==> config.mk <==
export PLATFORM = ihp-sg13g2
export DESIGN_NAME = pixel_blend
export DESIGN_NICKNAME = d
export VERILOG_FILES = /design/src/rtl/xosera_pkg.sv /design/src/rtl/blend_channel.sv /design/src/rtl/pixel_blend.sv
export SDC_FILE = /design/constraint.sdc
export NUM_CORES = 1
export LEC_CHECK = 0
export BUFFER_PORTS_ARGS = -buffer_cell sg13g2_buf_2
export CORE_MARGIN = 24
export CORE_UTILIZATION = 40
export DETAILED_ROUTE_END_ITERATION = 7
export PLACE_DENSITY = 0.62
export SLEW_MARGIN = 25
export SYNTH_ARGS = -nofsm -noshare
export SYNTH_HDL_FRONTEND = slang
export SYNTH_SLANG_ARGS = --single-unit
==> constraint.sdc <==
create_clock -name clk -period 4.6 [get_ports clk]
set_input_delay 0.46 -clock clk [delete_from_list [all_inputs] [get_ports clk]]
set_output_delay 0.46 -clock clk [all_outputs]
set_load 0.005 [all_outputs]
==> src/rtl/xosera_pkg.sv <==
// xosera_pkg
//    Shared definitions for the output compositor.
//    - word_t        : one ARGB4444 palette word as read from colormem
//    - blend_mode_t  : how playfield B is combined with playfield A
//    - field bounds  : bit positions of the alpha/R/G/B nibbles in word_t
//    - alpha_weight  : maps a 4-bit alpha onto the 0..16 blend weight

package xosera_pkg;

   typedef logic [15:0] word_t;

   typedef enum logic [1:0] {
      BLEND_A_ONLY = 2'd0,
      BLEND_ALPHA  = 2'd1,
      BLEND_ADD    = 2'd2,
      BLEND_KEY    = 2'd3
   } blend_mode_t;

   localparam int ALPHA_HI = 15;
   localparam int ALPHA_LO = 12;
   localparam int R_HI     = 11;
   localparam int R_LO     = 8;
   localparam int G_HI     = 7;
   localparam int G_LO     = 4;
   localparam int B_HI     = 3;
   localparam int B_LO     = 0;

   // Alpha 15 is treated as fully opaque (weight 16) so that an opaque
   // B pixel reproduces B exactly instead of 15/16 of it.
   function automatic logic [4:0] alpha_weight(input logic [3:0] alpha);
      return (alpha == 4'hF) ? 5'd16 : {1'b0, alpha};
   endfunction

endpackage

==> src/rtl/blend_channel.sv <==
// blend_channel
//    Two-stage arithmetic for one colour channel of the compositor.
//    Stage 1 registers the weighted products and the raw channel values,
//    stage 2 selects the result for the pixel's mode and blanks it when
//    the pixel lies outside the active display.
// Ports:
//    clk      - pixel clock
//    reset_i  - synchronous active-high reset
//    a_i      - playfield A channel value
//    b_i      - playfield B channel value
//    w_i      - blend weight of B, 0..16
//    key_b_i  - B alpha is non-zero (B is opaque for keying)
//    mode_i   - effective blend mode for this pixel
//    de_i     - display enable aligned with a_i/b_i
//    chan_o   - registered 4-bit result

module blend_channel
   import xosera_pkg::*;
(
   input  logic        clk,
   input  logic        reset_i,
   input  logic [3:0]  a_i,
   input  logic [3:0]  b_i,
   input  logic [4:0]  w_i,
   input  logic        key_b_i,
   input  blend_mode_t mode_i,
   input  logic        de_i,
   output logic [3:0]  chan_o
);

   logic [4:0]  inv_w;
   logic [7:0]  pa_d, pa_q;
   logic [7:0]  pb_d, pb_q;
   logic [3:0]  a_d, a_q;
   logic [3:0]  b_d, b_q;
   logic        key_d, key_q;
   logic        de_d, de_q;
   blend_mode_t mode_d, mode_q;

   logic [7:0]  alpha_sum;
   logic [4:0]  add_sum;
   logic [3:0]  chan_d, chan_q;

   // Stage 1: the two weights always add up to 16, so each product is at
   // most 15*16 = 240 and fits in 8 bits.
   always_comb begin
      inv_w  = 5'd16 - w_i;
      pa_d   = {4'b0000, a_i} * {3'b000, inv_w};
      pb_d   = {4'b0000, b_i} * {3'b000, w_i};
      a_d    = a_i;
      b_d    = b_i;
      key_d  = key_b_i;
      mode_d = mode_i;
      de_d   = de_i;
   end

   always_ff @(posedge clk) begin
      if (reset_i) begin
         pa_q   <= '0;
         pb_q   <= '0;
         a_q    <= '0;
         b_q    <= '0;
         key_q  <= 1'b0;
         mode_q <= BLEND_A_ONLY;
         de_q   <= 1'b0;
      end else begin
         pa_q   <= pa_d;
         pb_q   <= pb_d;
         a_q    <= a_d;
         b_q    <= b_d;
         key_q  <= key_d;
         mode_q <= mode_d;
         de_q   <= de_d;
      end
   end

   // Stage 2: the weighted sum never exceeds 240, so its top nibble is
   // the blended value without any clamp. ADD is done one bit wider and
   // saturated to full intensity.
   always_comb begin
      alpha_sum = pa_q + pb_q;
      add_sum   = {1'b0, a_q} + {1'b0, b_q};
      chan_d    = a_q;
      case (mode_q)
         BLEND_A_ONLY: chan_d = a_q;
         BLEND_ALPHA:  chan_d = alpha_sum[7:4];
         BLEND_ADD:    chan_d = add_sum[4] ? 4'hF : add_sum[3:0];
         BLEND_KEY:    chan_d = key_q ? b_q : a_q;
         default:      chan_d = a_q;
      endcase
      if (!de_q) begin
         chan_d = 4'h0;
      end
   end

   always_ff @(posedge clk) begin
      if (reset_i) begin
         chan_q <= '0;
      end else begin
         chan_q <= chan_d;
      end
   end

   assign chan_o = chan_q;

endmodule

==> src/rtl/pixel_blend.sv <==
// pixel_blend
//    Output compositor sitting after the two colormem read ports. Combines
//    the playfield A and B palette words per pixel according to the blend
//    mode, blanks outside the active display and delays the video timing
//    signals so they leave together with the matching pixel, COLOR_LATENCY+2
//    cycles after they entered.
// Ports:
//    clk           - pixel clock, shared with the colormem read ports
//    reset_i       - synchronous active-high reset
//    colorA_i      - playfield A ARGB4444 word (alpha ignored)
//    colorB_i      - playfield B ARGB4444 word
//    blend_mode_i  - blend mode, aligned with vid_de_i
//    pfB_en_i      - playfield B enable, aligned with vid_de_i
//    vid_de_i      - display enable, aligned with the colormem address
//    hsync_i       - horizontal sync, output polarity
//    vsync_i       - vertical sync, output polarity
//    red_o/green_o/blue_o - blended 4-bit colour
//    vid_de_o, hsync_o, vsync_o - timing delayed to match the colour

module pixel_blend
   import xosera_pkg::*;
#(
   parameter int   COLOR_LATENCY = 1,
   parameter logic SYNC_RESET    = 1'b0
) (
   input  logic        clk,
   input  logic        reset_i,
   input  word_t       colorA_i,
   input  word_t       colorB_i,
   input  blend_mode_t blend_mode_i,
   input  logic        pfB_en_i,
   input  logic        vid_de_i,
   input  logic        hsync_i,
   input  logic        vsync_i,
   output logic [3:0]  red_o,
   output logic [3:0]  green_o,
   output logic [3:0]  blue_o,
   output logic        vid_de_o,
   output logic        hsync_o,
   output logic        vsync_o
);

   localparam int L = COLOR_LATENCY + 2;

   logic [2:0]  ctl_d [COLOR_LATENCY];
   logic [2:0]  ctl_q [COLOR_LATENCY];
   logic [2:0]  ctl_out;
   blend_mode_t eff_mode;

   logic [L-1:0] de_pipe_d, de_pipe_q;
   logic [L-1:0] hs_pipe_d, hs_pipe_q;
   logic [L-1:0] vs_pipe_d, vs_pipe_q;

   logic [4:0]  weight_b;
   logic        key_b;
   logic [3:0]  red_w, green_w, blue_w;
   logic        unused_alpha_a;

   // The mode and B enable travel alongside the colormem read so they
   // reach the arithmetic in the same cycle as the pixel they were
   // presented with; this makes mode changes land on exact pixel edges.
   always_comb begin
      ctl_d[0] = {pfB_en_i, blend_mode_i};
      for (int i = 1; i < COLOR_LATENCY; i++) begin
         ctl_d[i] = ctl_q[i-1];
      end
   end

   always_ff @(posedge clk) begin
      if (reset_i) begin
         for (int i = 0; i < COLOR_LATENCY; i++) begin
            ctl_q[i] <= '0;
         end
      end else begin
         ctl_q <= ctl_d;
      end
   end

   // With playfield B disabled the pixel is always plain A.
   always_comb begin
      ctl_out  = ctl_q[COLOR_LATENCY-1];
      eff_mode = ctl_out[2] ? blend_mode_t'(ctl_out[1:0]) : BLEND_A_ONLY;
   end

   // Timing shift registers. DE tapped after COLOR_LATENCY stages feeds the
   // arithmetic so blanking follows the same pixel as the colour data; the
   // last stage drives the outputs.
   always_comb begin
      de_pipe_d = {de_pipe_q[L-2:0], vid_de_i};
      hs_pipe_d = {hs_pipe_q[L-2:0], hsync_i};
      vs_pipe_d = {vs_pipe_q[L-2:0], vsync_i};
   end

   always_ff @(posedge clk) begin
      if (reset_i) begin
         de_pipe_q <= '0;
         hs_pipe_q <= {L{SYNC_RESET}};
         vs_pipe_q <= {L{SYNC_RESET}};
      end else begin
         de_pipe_q <= de_pipe_d;
         hs_pipe_q <= hs_pipe_d;
         vs_pipe_q <= vs_pipe_d;
      end
   end

   // Weight and key depend only on B's alpha, so they are shared by the
   // three channels. A's alpha takes no part in compositing.
   always_comb begin
      weight_b = alpha_weight(colorB_i[ALPHA_HI:ALPHA_LO]);
      key_b    = |colorB_i[ALPHA_HI:ALPHA_LO];
   end

   assign unused_alpha_a = ^colorA_i[ALPHA_HI:ALPHA_LO];

   blend_channel u_red (
      .clk     (clk),
      .reset_i (reset_i),
      .a_i     (colorA_i[R_HI:R_LO]),
      .b_i     (colorB_i[R_HI:R_LO]),
      .w_i     (weight_b),
      .key_b_i (key_b),
      .mode_i  (eff_mode),
      .de_i    (de_pipe_q[COLOR_LATENCY-1]),
      .chan_o  (red_w)
   );

   blend_channel u_green (
      .clk     (clk),
      .reset_i (reset_i),
      .a_i     (colorA_i[G_HI:G_LO]),
      .b_i     (colorB_i[G_HI:G_LO]),
      .w_i     (weight_b),
      .key_b_i (key_b),
      .mode_i  (eff_mode),
      .de_i    (de_pipe_q[COLOR_LATENCY-1]),
      .chan_o  (green_w)
   );

   blend_channel u_blue (
      .clk     (clk),
      .reset_i (reset_i),
      .a_i     (colorA_i[B_HI:B_LO]),
      .b_i     (colorB_i[B_HI:B_LO]),
      .w_i     (weight_b),
      .key_b_i (key_b),
      .mode_i  (eff_mode),
      .de_i    (de_pipe_q[COLOR_LATENCY-1]),
      .chan_o  (blue_w)
   );

   assign red_o    = red_w;
   assign green_o  = green_w;
   assign blue_o   = blue_w;
   assign vid_de_o = de_pipe_q[L-1];
   assign hsync_o  = hs_pipe_q[L-1];
   assign vsync_o  = vs_pipe_q[L-1];

endmodule

==> ihp-sg13g2_excerpts/config.mk <==
# From ihp-sg13g2/config.mk (excerpt)
# The design's config.mk overrides what is set with ?=.
export DONT_USE_CELLS += \
sg13g2_lgcp_1 \
sg13g2_sighold \
sg13g2_slgcp_1 \
sg13g2_dfrbp_2
export MIN_ROUTING_LAYER    ?= Metal2
export MAX_ROUTING_LAYER    ?= Metal5
==> ihp-sg13g2_excerpts/tech.lef <==
# From ihp-sg13g2/lef/sg13g2_tech.lef (excerpt)
LAYER Metal1
  TYPE ROUTING ;
  DIRECTION HORIZONTAL ;
  PITCH 0.42 ;
  WIDTH 0.16 ;
END Metal1
LAYER Metal2
  TYPE ROUTING ;
  DIRECTION VERTICAL ;
  PITCH 0.48 ;
  WIDTH 0.20 ;
END Metal2
LAYER Metal3
  TYPE ROUTING ;
  DIRECTION HORIZONTAL ;
  PITCH 0.42 ;
  WIDTH 0.20 ;
END Metal3
LAYER Metal4
  TYPE ROUTING ;
  DIRECTION VERTICAL ;
  PITCH 0.48 ;
  WIDTH 0.20 ;
END Metal4
LAYER Metal5
  TYPE ROUTING ;
  DIRECTION HORIZONTAL ;
  PITCH 0.42 ;
  WIDTH 0.20 ;
END Metal5
# From ihp-sg13g2/lef/sg13g2_stdcell.lef (excerpt)
SITE CoreSite
  CLASS CORE ;
  SIZE 0.48 BY 3.78 ;
END CoreSite
==> ihp-sg13g2_excerpts/setRC.tcl <==
# From ihp-sg13g2/setRC.tcl (excerpt)
# Resistance in kohm and capacitance in pF, per um of wire. Final timing uses extracted values instead.
set_layer_rc -layer Metal2 -resistance 2.53519E-03 -capacitance 1.69121E-04
set_layer_rc -layer Metal3 -resistance 1.54329E-03 -capacitance 1.82832E-04
set_layer_rc -layer Metal4 -resistance 6.31424E-04 -capacitance 1.66454E-04
set_layer_rc -layer Metal5 -resistance 6.84051E-04 -capacitance 8.57431E-05
set_wire_rc -signal -resistance 2.07259E-03 -capacitance 1.73072E-04
set_wire_rc -clock -resistance 2.48603E-03 -capacitance 1.44812E-04
==> ihp-sg13g2_excerpts/cells.lib <==
/* Parts of the Liberty data used for synthesis and timing (excerpt, values as in the source).
   Cells: for some kinds of gate, the type with the most total area after synthesis of run 1. It
   also covers part of the worst setup path after synthesis of run 1. Some of that path's arcs have
   their delay table, with only the index points near the path's slews and loads. Of an arc's
   conditions, only those that set its delay on the path are kept. The other tables are samples, cut
   to their first index points. Everything else is left out. */
/* ihp-sg13g2/lib/sg13g2_stdcell_typ_1p20V_25C.lib */
library (sg13g2_stdcell_typ_1p20V_25C) {
  delay_model : table_lookup;
  capacitive_load_unit (1,pf);
  leakage_power_unit : "1pW";
  time_unit : "1ns";
  voltage_unit : "1V";
  nom_temperature : 25;
  nom_voltage : 1.2;
  operating_conditions (sg13g2_stdcell_typ_1p20V_25C) {
    process : 1;
    temperature : 25;
    voltage : 1.2;
  }
  lu_table_template (TIMING_DELAY_7x7ds1) {
    variable_1 : input_net_transition;
    variable_2 : total_output_net_capacitance;
  }
  power_lut_template (passive_POWER_7x1ds1) {
    variable_1 : input_transition_time;
  }
  cell (sg13g2_a21oi_1) {
    area : 9.072;
    cell_leakage_power : 114.477;
    pin (Y) {
      direction : "output";
      function : "!((A1*A2)+B1)";
    }
    pin (A1) {
      direction : "input";
      capacitance : 0.00301392;
    }
    pin (A2) {
      direction : "input";
      capacitance : 0.00304949;
    }
    pin (B1) {
      direction : "input";
      capacitance : 0.00287829;
    }
  }
  cell (sg13g2_a221oi_1) {
    area : 14.5152;
    pin (Y) {
      direction : "output";
      function : "!((A1*A2)+(B1*B2)+C1)";
      timing () {
        related_pin : "A1";
        timing_sense : negative_unate;
        timing_type : combinational;
        when : "(A2 * B1 * !B2 * !C1)";
        cell_rise (TIMING_DELAY_7x7ds1) {
          index_1 ("0.0186, 0.0966, 0.174");
          index_2 ("0.001, 0.0234");
          values ( \
            "0.10679, 0.30735", \
            "0.135137, 0.3378", \
            "0.154811, 0.360753" \
          );
        }
      }
    }
    pin (A1) {
      direction : "input";
      capacitance : 0.00296655;
    }
    pin (A2) {
      direction : "input";
      capacitance : 0.00300247;
    }
    pin (B1) {
      direction : "input";
      capacitance : 0.00292453;
    }
    pin (B2) {
      direction : "input";
      capacitance : 0.00302059;
    }
    pin (C1) {
      direction : "input";
      capacitance : 0.0028559;
    }
  }
  cell (sg13g2_and2_1) {
    area : 9.072;
    pin (X) {
      direction : "output";
      function : "(A*B)";
      timing () {
        related_pin : "B";
        timing_sense : positive_unate;
        timing_type : combinational;
        cell_fall (TIMING_DELAY_7x7ds1) {
          index_1 ("0.0186, 0.0966");
          index_2 ("0.001, 0.0234");
          values ( \
            "0.0614448, 0.117965", \
            "0.0973659, 0.155017" \
          );
        }
      }
    }
    pin (A) {
      direction : "input";
      capacitance : 0.00254256;
    }
    pin (B) {
      direction : "input";
      capacitance : 0.00253612;
    }
  }
  cell (sg13g2_buf_4) {
    area : 14.5152;
    pin (X) {
      direction : "output";
      function : "A";
      timing () {
        related_pin : "A";
        timing_sense : positive_unate;
        timing_type : combinational;
        cell_fall (TIMING_DELAY_7x7ds1) {
          index_1 ("0.0186, 0.0966");
          index_2 ("0.001, 0.0936, 0.156");
          values ( \
            "0.0624446, 0.126646, 0.162059", \
            "0.0998451, 0.165055, 0.200625" \
          );
        }
      }
    }
    pin (A) {
      direction : "input";
      capacitance : 0.00370215;
    }
  }
  cell (sg13g2_dfrbpq_1) {
    area : 48.9888;
    cell_leakage_power : 510.516;
    pin (Q) {
      direction : "output";
      function : "IQ";
    }
    pin (CLK) {
      direction : "input";
      capacitance : 0.00276968;
      internal_power () {
        rise_power (passive_POWER_7x1ds1) {
          index_1 ("0.0186, 0.0966");
          values ( \
            "0.0110468, 0.0106605" \
          );
        }
      }
    }
    pin (D) {
      direction : "input";
      capacitance : 0.00141962;
    }
    pin (RESET_B) {
      direction : "input";
      capacitance : 0.00508666;
    }
    ff (IQ,IQN) {
      clear : "RESET_B'";
      clocked_on : "CLK";
      next_state : "D";
    }
  }
  cell (sg13g2_nand2_2) {
    area : 10.8864;
    pin (Y) {
      direction : "output";
      function : "!(A*B)";
      timing () {
        related_pin : "B";
        timing_sense : negative_unate;
        timing_type : combinational;
        cell_fall (TIMING_DELAY_7x7ds1) {
          index_1 ("0.0966, 0.174, 0.3294");
          index_2 ("0.001, 0.0468");
          values ( \
            "0.0573555, 0.170153", \
            "0.0707263, 0.201703", \
            "0.0874377, 0.253501" \
          );
        }
      }
    }
    pin (A) {
      direction : "input";
      capacitance : 0.00559162;
    }
    pin (B) {
      direction : "input";
      capacitance : 0.00571313;
    }
  }
  cell (sg13g2_nor2_1) {
    area : 7.2576;
    cell_leakage_power : 82.9235;
    pin (Y) {
      direction : "output";
      function : "!(A+B)";
    }
    pin (A) {
      direction : "input";
      capacitance : 0.00304068;
    }
    pin (B) {
      direction : "input";
      capacitance : 0.00291906;
    }
  }
  cell (sg13g2_nor2b_1) {
    area : 9.072;
    pin (Y) {
      direction : "output";
      function : "!(A+!B_N)";
      timing () {
        related_pin : "B_N";
        timing_sense : positive_unate;
        timing_type : combinational;
        cell_rise (TIMING_DELAY_7x7ds1) {
          index_1 ("0.0186, 0.0966");
          index_2 ("0.001, 0.0234");
          values ( \
            "0.0718906, 0.203199", \
            "0.105429, 0.236985" \
          );
        }
      }
    }
    pin (A) {
      direction : "input";
      capacitance : 0.00292348;
    }
    pin (B_N) {
      direction : "input";
      capacitance : 0.00226593;
    }
  }
  cell (sg13g2_o21ai_1) {
    area : 9.072;
    cell_leakage_power : 126.64;
    pin (Y) {
      direction : "output";
      function : "!((A1+A2)*B1)";
    }
    pin (A1) {
      direction : "input";
      capacitance : 0.00337155;
    }
    pin (A2) {
      direction : "input";
      capacitance : 0.0033406;
    }
    pin (B1) {
      direction : "input";
      capacitance : 0.00320963;
    }
  }
  cell (sg13g2_xnor2_1) {
    area : 14.5152;
    cell_leakage_power : 194.767;
    pin (Y) {
      direction : "output";
      function : "!(A^B)";
      timing () {
        related_pin : "A";
        timing_sense : positive_unate;
        timing_type : combinational;
        when : "B";
        cell_rise (TIMING_DELAY_7x7ds1) {
          index_1 ("0.0186, 0.0966, 0.174, 0.3294");
          index_2 ("0.001, 0.0234, 0.039");
          values ( \
            "0.0729248, 0.140903, 0.184162", \
            "0.10391, 0.172873, 0.216345", \
            "0.125105, 0.195179, 0.238819", \
            "0.155739, 0.228027, 0.271689" \
          );
        }
      }
      timing () {
        related_pin : "A";
        timing_sense : non_unate;
        timing_type : combinational;
        cell_rise (TIMING_DELAY_7x7ds1) {
          index_1 ("0.0186, 0.0966, 0.174, 0.3294");
          index_2 ("0.001, 0.0234");
          values ( \
            "0.0543961, 0.186415", \
            "0.0819378, 0.218583", \
            "0.0990472, 0.246367", \
            "0.12188, 0.295512" \
          );
        }
      }
    }
    pin (A) {
      direction : "input";
      capacitance : 0.00562179;
    }
    pin (B) {
      direction : "input";
      capacitance : 0.00508831;
    }
  }
}
# The excerpt's cells in the synthesized netlist of run 1
[synth_cells_by_type] lib_cell="dfrbpq_1" count=99 area_um2=4849.9
[synth_cells_by_type] lib_cell="xnor2_1" count=75 area_um2=1088.6
[synth_cells_by_type] lib_cell="o21ai_1" count=116 area_um2=1052.4
[synth_cells_by_type] lib_cell="a21oi_1" count=107 area_um2=970.7
[synth_cells_by_type] lib_cell="nor2_1" count=113 area_um2=820.1
[synth_cells_by_type] lib_cell="and2_1" count=57 area_um2=517.1
[synth_cells_by_type] lib_cell="a221oi_1" count=32 area_um2=464.5
[synth_cells_by_type] lib_cell="nor2b_1" count=51 area_um2=462.7
[synth_cells_by_type] lib_cell="buf_4" count=11 area_um2=159.7
[synth_cells_by_type] lib_cell="nand2_2" count=6 area_um2=65.3
[synth_cells_by_type] lib_cell="other types (32)" count=538 area_um2=5403.7
[synth_cells_by_type] lib_cell="total" count=1205 area_um2=15854.6

# Cell delays on the worst setup path before layout of run 1
# No wires, ideal clock.
[synth_path_start] kind="input port to flip-flop" input_arrival_ns=0.4600
[synth_arcs] lib_cell="buf_8" arc="A to X" edge_in_out="fall to fall" input_transition_ns=0.0000 load_pF=0.0396 arc_delay_ns=0.0677 out_arrival_ns=0.5277
[synth_arcs] lib_cell="buf_16" arc="A to X" edge_in_out="fall to fall" input_transition_ns=0.0297 load_pF=0.0433 arc_delay_ns=0.0759 out_arrival_ns=0.6036
[synth_arcs] lib_cell="and2_1" arc="B to X" edge_in_out="fall to fall" input_transition_ns=0.0244 load_pF=0.0036 arc_delay_ns=0.0706 out_arrival_ns=0.6742
[synth_arcs] lib_cell="buf_4" arc="A to X" edge_in_out="fall to fall" input_transition_ns=0.0229 load_pF=0.0146 arc_delay_ns=0.0740 out_arrival_ns=0.7481
[synth_arcs] lib_cell="a21oi_2" arc="A2 to Y" edge_in_out="fall to rise" input_transition_ns=0.0264 load_pF=0.0304 arc_delay_ns=0.1406 out_arrival_ns=0.8888
[synth_arcs] lib_cell="xnor2_1" arc="A to Y" edge_in_out="rise to rise" input_transition_ns=0.1522 load_pF=0.0031 arc_delay_ns=0.1257 out_arrival_ns=1.0144
[synth_arcs] lib_cell="nand2_1" arc="B to Y" edge_in_out="rise to fall" input_transition_ns=0.0692 load_pF=0.0056 arc_delay_ns=0.0717 out_arrival_ns=1.0862
[synth_arcs] lib_cell="xnor2_1" arc="A to Y" edge_in_out="fall to rise" input_transition_ns=0.0630 load_pF=0.0180 arc_delay_ns=0.1723 out_arrival_ns=1.2585
[synth_arcs] lib_cell="nand2_2" arc="B to Y" edge_in_out="rise to fall" input_transition_ns=0.1813 load_pF=0.0030 arc_delay_ns=0.0773 out_arrival_ns=1.3358
[synth_arcs] lib_cell="a221oi_1" arc="A1 to Y" edge_in_out="fall to rise" input_transition_ns=0.0538 load_pF=0.0092 arc_delay_ns=0.1932 out_arrival_ns=1.5290
[synth_arcs] lib_cell="xnor2_1" arc="A to Y" edge_in_out="rise to rise" input_transition_ns=0.1839 load_pF=0.0023 arc_delay_ns=0.1311 out_arrival_ns=1.6601
[synth_arcs] lib_cell="nor2b_1" arc="B_N to Y" edge_in_out="rise to rise" input_transition_ns=0.0669 load_pF=0.0014 arc_delay_ns=0.0951 out_arrival_ns=1.7552
[synth_capture] t_arrival_ns=1.7552 t_required_ns=4.4756 path_slack_ns=2.7204

==> flow_metrics.tcl, run 1 <==
set metrics [dict create \
    grt_pass1_vias 8140 \
    worstSkewPairLatency_ns 0.31 \
    drtPass1Iterations 4 \
    postCtsSetupBuffers 0 \
    root_buffer "buf_8" \
    core_sq_mm 0.03906 \
    hold_buffers 0 \
    n_tap_cell 0 \
    cpLargestDelayFamily "buffers and inverters" \
    grt_max_degree 17 \
    synth_area_per_cell_sq_um 13.16 \
    fin_worst_hold_slack_ns 0.2557 \
    grt_pass1_wl_mm 51.12 \
    ys_dominant_reg_cell "dfrbpq_1" \
    cap_violations 0 \
    place.gp.congestion 0.4937 \
    cts_tree "done" \
    power_leakage_nw 1420 \
    metal2Wirelength_mm 16.49 \
    nets 1396 \
    slew-limit-headroom 0.8102 \
    syn_inst 1205 \
    placed_area_sq_mm 0.01647 \
    critical_path_class "input pin to flip-flop" \
    ant_nets 0 \
    vdd_drop_max_mv 3.177 \
    setup_viol 0 \
    finalCritPeriodShare 0.5489 \
    antenna_found_initial 0 \
    synth_seq_cells 99 \
    initial_utilization 0.4059 \
    ys_warn_count 1 \
    violations "fanout limit" \
    p_per_area_mw_per_mm2 143.7 \
    route.metal4.wl_mm 1.340 \
    setup_tns_ns 0 \
    wl_per_cell_microns 24.11 \
    clkTransAtPathRegs_ns 0.03 \
    crit_chain "buf_2 > buf_1 > buf_1 > buf_1 > buf_1 > buf_1 > a21oi_1 > a21oi_2 > xor2_1 > xnor2_1 > nand2_2 > a221oi_1 > xnor2_1 > nor2b_1" \
    num_vias 8454 \
    status "finished, violations left" \
    ys_seq_area_frac 0.3059 \
    first_iter_violations 379 \
    layout.cells.non_filler 1367 \
    gr-total-overflow 0 \
    clock_skew_ns 0.01373 \
    via_per_inst 6.184 \
    clockBufferDepth 2 \
    drc 0 \
    end_kind "flip-flop" \
    cp_max_fo 8 \
    worstHoldPathType "flip-flop to flip-flop" \
    finalMaxSlewViolations 0 \
    io_buffers 50 \
    n_antenna_cell 0 \
    area_delta_synth_final_pct 9.017 \
    cp.arrival_ns 2.69 \
    final_cell_area_sq_mm 0.01729 \
    critical-path-max-stage-delay_ns 0.22 \
    track_usage 0.07040 \
    wirelength_mm 32.96 \
    rsz0062_at_grt "false" \
    slowest_stage "xnor2_1" \
    nFillCells 2501 \
    ioPinCount 55 \
    num_rows 52 \
    place_inst 1337 \
    hold_viol_final 0 \
    cts-buffers-inserted 17 \
    cp.buffers_inverters 6 \
    drive_above_1_share 0.06437 \
    fin_crit_ns 2.525 \
    fanout_violations 1 \
    syn_area_sq_mm 0.01586 \
    dp_hpwl_mm 26.77 \
    dieHeight_microns 247.1 \
    cts_resized 0 \
    cp.required_ns 4.77 \
    die_x_microns 247.1 \
    cpMostUsedCell "buf_1" \
    worstMarginPinSlew_ns 0.4759 \
    ctsHtreeMaxLevel 4 \
    die-area_sq_mm 0.06106 \
    start_kind "input pin" \
    synth.distinct_cells 42 \
    metal3_length_mm 15.13 \
    numClockSinks 99 \
    fmax_ghz 0.3961 \
]
state kept, by name, summed over array words and instances (netlist names), 8 cells and up:
register / cells
u_green.pb_q: 8
u_green.pa_q: 8
u_red.pb_q: 8
u_blue.pa_q: 8
u_red.pa_q: 8
u_blue.pb_q: 8
final cells by class:
class / count / area, sq um / share of cell area
flip-flops and latches: 99 / 4850 / 0.2806
inverters: 41 / 230.4 / 0.01333
repair buffers: 146 / 1150 / 0.06655
multi-input cells: 952 / 9516 / 0.5505
tie cells: 99 / 718.5 / 0.04157
clock inverters: 13 / 70.76 / 0.004094
clock buffers: 17 / 749.3 / 0.04335
Yosys cell counts (33+ instances only):
cell type,number,area (sq um)
buf_1,63,457.2
xnor2_1,75,1089
o21ai_1,116,1052
a21o_1,33,419.1
a21oi_1,107,970.7
inv_1,39,212.3
nor2b_1,51,462.7
nand3_1,44,399.2
nor2_1,113,820.1
a22oi_1,37,401.4
dfrbpq_1,99,4850
nand2_1,109,791.1
and2_1,57,517.1
per-stage QoR:
stage | worst slack, ns | utilization | total power [mW]
finish | 2.075 | 0.4425 | 2.484
global route | 1.907 | 0.4425 | 2.595
CTS | 2.115 | 0.4425 | 2.504
detailed placement | 1.803 | 0.4215 | 1.699
global placement | 1.832 | 0.4215 | 1.692
floorplan | 2.720 | - | 1.615
power by group:
part           internal, mW  total (mW)  switching (mW)
Combinational         0.174       0.431           0.257
Clock                 0.529       0.793           0.262
Sequential             1.23        1.26          0.0270
cell usage in the layout, fill, tap and decap left out, types with 18 or more instances in the layout:
master / synthesis / final
nor2_1: 113 / 113
xor2_1: 20 / 20
a22oi_1: 37 / 37
nor3_1: 23 / 23
buf_1: 63 / 96
tiehi: 1 / 99
nand2b_1: 28 / 28
nor2b_1: 51 / 51
a21oi_1: 107 / 107
nand2_1: 109 / 109
nand3_1: 44 / 44
o21ai_1: 116 / 116
xnor2_1: 75 / 75
or2_1: 18 / 18
a21o_1: 33 / 33
inv_1: 39 / 52
and2_1: 57 / 57
dfrbpq_1: 99 / 99
a221oi_1: 32 / 32
buf_2: 24 / 50
worst paths after layout:
kind	slack, ns	cells past startpoint	startpoint	to
max	2.08	14	colorB_i[13]	u_green.pb_q[6]$_SDFF_PP0_
max reg2reg	3.18	9	u_red.a_q[0]$_SDFF_PP0_	u_red.chan_o[1]$_SDFF_PP0_
min	0.26	1	ctl_out[0]$_SDFF_PP0_	u_red.mode_q[0]$_SDFF_PP0_
min reg2reg	0.26	1	ctl_out[0]$_SDFF_PP0_	u_red.mode_q[0]$_SDFF_PP0_
layer usage:
layer,up-vias,GRT usage,part of all wire
Metal5,-,0,0.00021
Metal3,233,0.1166,0.46
Metal4,2,0.0004940,0.041
Metal1,4402,-,-
Metal2,3817,0.1699,0.50
logic make-up (layout without fill, tap and decap cells):
| family | Yosys count | count (layout) | synth area share |
|---|---|---|---|
| AO/OA/AOI/OAI | 330 | 330 | 0.2132 |
| AND/OR/NAND/NOR | 512 | 512 | 0.2815 |
| buffers and inverters | 153 | 217 | 0.09350 |
| multiplexers | 15 | 15 | 0.01842 |
| XOR/XNOR | 95 | 95 | 0.08697 |
| other | 1 | 99 | 0.0004578 |
| flip-flops | 99 | 99 | 0.3059 |
No activity file was read; power rests on OpenSTA's default activity.
==> inputs of run 2 (changes only) <==
- PLACE_DENSITY: 0.62 -> 0.65
- clock period: 4.6 -> 2.2 ns (I/O delays scaled with it)
==> run 2 against run 1 <==
  * Worst setup slack got worse by 1.6 ns
  * The run still ends with fanout limit unresolved
  * Sequential cell count stayed put
  * Clock power increased by 110%
  * Clock skew down 0.0097 ns
  * Hold slack worse by 0.18 ns
==> flow_metrics.tcl, run 2 (same netlist as run 1, synthesis figures left out) <==
set metrics [dict create \
    setup_viol 0 \
    final_cell_area_sq_mm 0.01755 \
    cp_max_fo 8 \
    hold_buffers 0 \
    ioPinCount 55 \
    clock_skew_ns 0.004033 \
    cts_resized 0 \
    num_rows 52 \
    ctsHtreeMaxLevel 4 \
    drive_above_1_share 0.07429 \
    first_iter_violations 516 \
    worst_slack_ns 0.4309 \
    numClockSinks 99 \
    via_per_inst 6.172 \
    cp.required_ns 2.36 \
    rsz0062_at_grt "false" \
    initial_utilization 0.4059 \
    worstSkewPairLatency_ns 0.29 \
    grt_max_degree 17 \
    clkTransAtPathRegs_ns 0.03 \
    finalMaxSlewViolations 0 \
    track_usage 0.07112 \
    fin_worst_hold_slack_ns 0.07777 \
    n_tap_cell 0 \
    worstHoldPathType "input pin to flip-flop" \
    antenna_found_initial 0 \
    critical_path_class "input pin to flip-flop" \
    end_kind "flip-flop" \
    drc 0 \
    finalCritPeriodShare 0.8041 \
    finalPower_mw 5.202 \
    cap_violations 0 \
    place_worst_setup_slack_ns 0.1597 \
    num_vias 8641 \
    grt_pass1_vias 8260 \
    violations "fanout limit" \
    fin_crit_ns 1.769 \
    dp_hpwl_mm 27.25 \
    slew-limit-headroom 0.8608 \
    postCtsSetupBuffers 0 \
    fmax_ghz 0.5653 \
    wirelength_mm 33.20 \
    dieHeight_microns 247.1 \
    grt_pass1_wl_mm 51.88 \
    vdd_drop_max_mv 5.151 \
    cts_tree "done" \
    die-area_sq_mm 0.06106 \
    power_leakage_nw 1402 \
    setup_tns_ns 0 \
    layout_commonest_cell "o21ai_1" \
    gr-total-overflow 0 \
    hold_viol_final 0 \
    wl_per_cell_microns 23.72 \
    mostFrequentLayoutCells "116 x o21ai_1, 113 x nor2_1, 113 x buf_1" \
    nFillCells 2508 \
    cp.arrival_ns 1.93 \
    fanout_violations 1 \
    core_sq_mm 0.03906 \
    io_buffers 50 \
    ant_nets 0 \
    nets 1429 \
    p_per_area_mw_per_mm2 296.3 \
    status "finished, violations left" \
    root_buffer "buf_8" \
    cts-buffers-inserted 17 \
    die_x_microns 247.1 \
    place.gp.congestion 0.4899 \
    start_kind "input pin" \
    placed_area_sq_mm 0.01673 \
    worstMarginPinSlew_ns 0.3492 \
    n_antenna_cell 0 \
    clockBufferDepth 2 \
    area_delta_synth_final_pct 10.71 \
    drtPass1Iterations 5 \
]
==> run 2: cell types whose count changed in the layout (fill, tap and decap cells not counted) <==
cell / previous run / this run
buf_2: 50 / 66
buf_1: 96 / 113
==> run 2: layout make-up <==
type	count	area [sq um]	area share
tie	99	718.5	0.04093
timing repair buffer	179	1419	0.08083
sequential	99	4850	0.2763
inverter	41	230.4	0.01313
clock inverter	13	70.76	0.004031
clock buffer	17	749.3	0.04269
multi-input combinational	952	9516	0.5421
==> run 2: stage by stage <==
step / std cells / utilization
floorplan: 1303 / -
global placement: 1370 / 0.4284
finish: 1400 / 0.4494
CTS: 1400 / 0.4494
detailed placement: 1370 / 0.4284
global route: 1400 / 0.4494
==> run 2: routing by layer <==
layer   GRT usage  routed length (microns)  vias to the layer above
Metal1          -                        -                     4463
Metal3     0.1150                    14960                      298
Metal2     0.1750                    16410                     3874
Metal4  0.0006352                     1791                        6
Metal5          0                       36                        -
==> run 2: report_power, final <==
part | total [mW] | switching [mW] | internal [mW]
logic | 0.921 | 0.543 | 0.378
clock network | 1.65 | 0.540 | 1.11
registers | 2.63 | 0.0561 | 2.58
==> run 2: final timing paths <==
path	start	to	slack, ns	cells after the start
setup / recovery	colorB_i[12]	u_red.pa_q[6]$_SDFF_PP0_	0.43	12
hold / removal	pfB_en_i	ctl_out[2]$_SDFF_PP0_	0.08	2
setup reg to reg	u_red.b_q[0]$_SDFF_PP0_	u_red.chan_o[1]$_SDFF_PP0_	0.77	9
hold reg to reg	ctl_out[0]$_SDFF_PP0_	u_red.mode_q[0]$_SDFF_PP0_	0.25	1
==> run 2: worst max-delay path, cell delays in order <==
cell,delay [ns]
buf_2,0.11
buf_2,0.12
buf_1,0.15
nand2b_1,0.12
o21ai_1,0.06
a221oi_1,0.30
or3_1,0.18
nand3_1,0.15
xor2_1,0.16
a21o_1,0.16
a21o_1,0.13
a21oi_2,0.07
==> inputs of run 3 (changes only) <==
- PLACE_DENSITY: 0.65 -> 0.62
- clock period: 2.2 -> 1.65 ns (I/O delays scaled with it)
==> run 3 against run 2 <==
  * The run still ends with fanout limit unresolved
  * First-iteration DRC count is 0.97% higher
  * Clock power grew 33%
  * Combinational power increased by 53%
  * Hold slack worse by 0.039 ns
  * Final cell count rose by 14%
  * Clock skew increased by 0.0014 ns
  * Die area did not move
  * Register-to-register slack got worse by 0.57 ns
  * Via count increased by 7.2%
  * Worst setup slack got worse by 0.32 ns
  * Sequential share of layout area decreased by 2.7 points
  * Largest cell class unchanged
==> flow_metrics.tcl, run 3 (same netlist as run 1, synthesis figures left out) <==
set metrics [dict create \
    status "finished, violations left" \
    violations "fanout limit" \
    cp.arrival_ns 1.70 \
    grt_pass1_vias 9013 \
    ioPinCount 55 \
    cp.required_ns 1.82 \
    fmax_ghz 0.6517 \
    critical_path_class "input pin to flip-flop" \
    worstSkewPairLatency_ns 0.30 \
    die-area_sq_mm 0.06106 \
    dp_hpwl_mm 29.78 \
    hold_buffers 1 \
    cpMostUsedCell "buf_1" \
    finalCritPeriodShare 0.9299 \
    root_buffer "buf_8" \
    place.gp.congestion 0.4956 \
    final_cell_area_sq_mm 0.01946 \
    worst-r2r-setup-slack_ns 0.20 \
    gr-total-overflow 0 \
    cts_tree "done" \
    slew-limit-headroom 0.8914 \
    slowest_stage "or4_1" \
    ctsHtreeMaxLevel 4 \
    layout.cells.non_filler 1602 \
    wirelength_mm 35.57 \
    place_worst_setup_slack_ns -0.1687 \
    end_kind "flip-flop" \
    finalPower_mw 7.127 \
    track_usage 0.07687 \
    critical-path-max-stage-delay_ns 0.22 \
    first_iter_violations 521 \
    reg2reg_depth 9 \
    fin_crit_ns 1.534 \
    endpoint "u_red.pa_q[5]$_SDFF_PP0_" \
    core_sq_mm 0.03906 \
    initial_utilization 0.4059 \
    hold_viol_final 0 \
    fin_worst_hold_slack_ns 0.03891 \
    cp_max_fo 8 \
    via_per_inst 5.782 \
    layout_commonest_cell "buf_1" \
    place_inst 1567 \
    mostFrequentLayoutCells "271 x buf_1, 116 x o21ai_1, 113 x nor2_1" \
    n_antenna_cell 0 \
    rsz0062_at_grt "false" \
    vdd_drop_max_mv 9.020 \
    drtPass1Iterations 5 \
    fanout_violations 1 \
    worstMarginPinSlew_ns 0.2723 \
    setup_tns_ns 0 \
    finalMaxSlewViolations 0 \
    placed_area_sq_mm 0.01855 \
    num_rows 52 \
    cap_violations 0 \
    numClockSinks 99 \
    reg2reg_from "u_red.b_q[0]$_SDFF_PP0_" \
    worst_slack_ns 0.1156 \
    setup_viol 0 \
    fin_util 0.4981 \
    cts_resized 0 \
    die_x_microns 247.1 \
    nets 1631 \
    wl_per_cell_microns 22.21 \
    antenna_found_initial 0 \
    cts-buffers-inserted 17 \
    area_delta_synth_final_pct 22.70 \
    r2r-end "u_red.chan_o[1]$_SDFF_PP0_" \
    crit_chain "buf_2 > buf_1 > inv_4 > buf_1 > nor4_1 > a221oi_1 > buf_1 > a21o_1 > a221oi_1 > a21oi_1 > or4_1 > o21ai_1" \
    num_vias 9263 \
    cp-startpoint "colorB_i[12]" \
    clock_skew_ns 0.005481 \
    n_tap_cell 0 \
    p_per_area_mw_per_mm2 366.3 \
    dieHeight_microns 247.1 \
    postCtsSetupBuffers 0 \
    ant_nets 0 \
    drc 0 \
    io_buffers 50 \
    worstHoldPathType "input pin to flip-flop" \
    clkTransAtPathRegs_ns 0.03 \
    grt_pass1_wl_mm 56.27 \
    start_kind "input pin" \
    clockBufferDepth 2 \
    grt_max_degree 17 \
    drive_above_1_share 0.08926 \
    power_leakage_nw 1306 \
]
run 3: cell count changes in the layout (fill, tap and decap cells not counted):
cell,change
buf_1,+158
buf_16,+1
buf_2,+16
buf_4,+4
buf_8,+18
dlygate4sd3_1,+5
run 3: power by group:
| part | total, mW | internal, mW | switching, mW |
|---|---|---|---|
| registers | 3.52 | 3.44 | 0.0797 |
| logic | 1.41 | 0.642 | 0.772 |
| clock network | 2.20 | 1.47 | 0.720 |
| total | 7.13 | 5.55 | 1.57 |
run 3: how the worst min path moves through the flow:
stage                            startpoint                          to  cells past startpoint
detailed placement  hs_pipe_q[1]$_SDFF_PP0_     hs_pipe_q[2]$_SDFF_PP0_                      1
floorplan             ctl_out[0]$_SDFF_PP0_  u_red.mode_q[0]$_SDFF_PP0_                      1
global placement      ctl_out[1]$_SDFF_PP0_  u_red.mode_q[1]$_SDFF_PP0_                      1
CTS                                vid_de_i     de_pipe_q[0]$_SDFF_PP0_                      2
finish                              hsync_i     hs_pipe_q[0]$_SDFF_PP0_                      2
global route                        hsync_i     hs_pipe_q[0]$_SDFF_PP0_                      2
run 3: critical path, delay by kind of cell:
kind                   cells  cell delay, ns
and+or+nand+nor            2            0.39
buffers and inverters      5            0.56
AOI/OAI and AO/OA          5            0.59
run 3: per-layer routing:
layer   up-vias  track usage  wire [microns]
Metal1     4878            -               -
Metal2     4130       0.1924           18550
Metal3      253       0.1223           15680
Metal4        2            0            1327
Metal5        -            0              19
run 3: area by class of cell:
type / instances / area [sq um]
fill: 2429 / 19600
multi-input combinational: 952 / 9516
sequential: 99 / 4850
timing repair buffer: 381 / 3320
clock buffer: 17 / 749.3
tie: 99 / 718.5
inverter: 41 / 230.4
clock inverter: 13 / 70.76
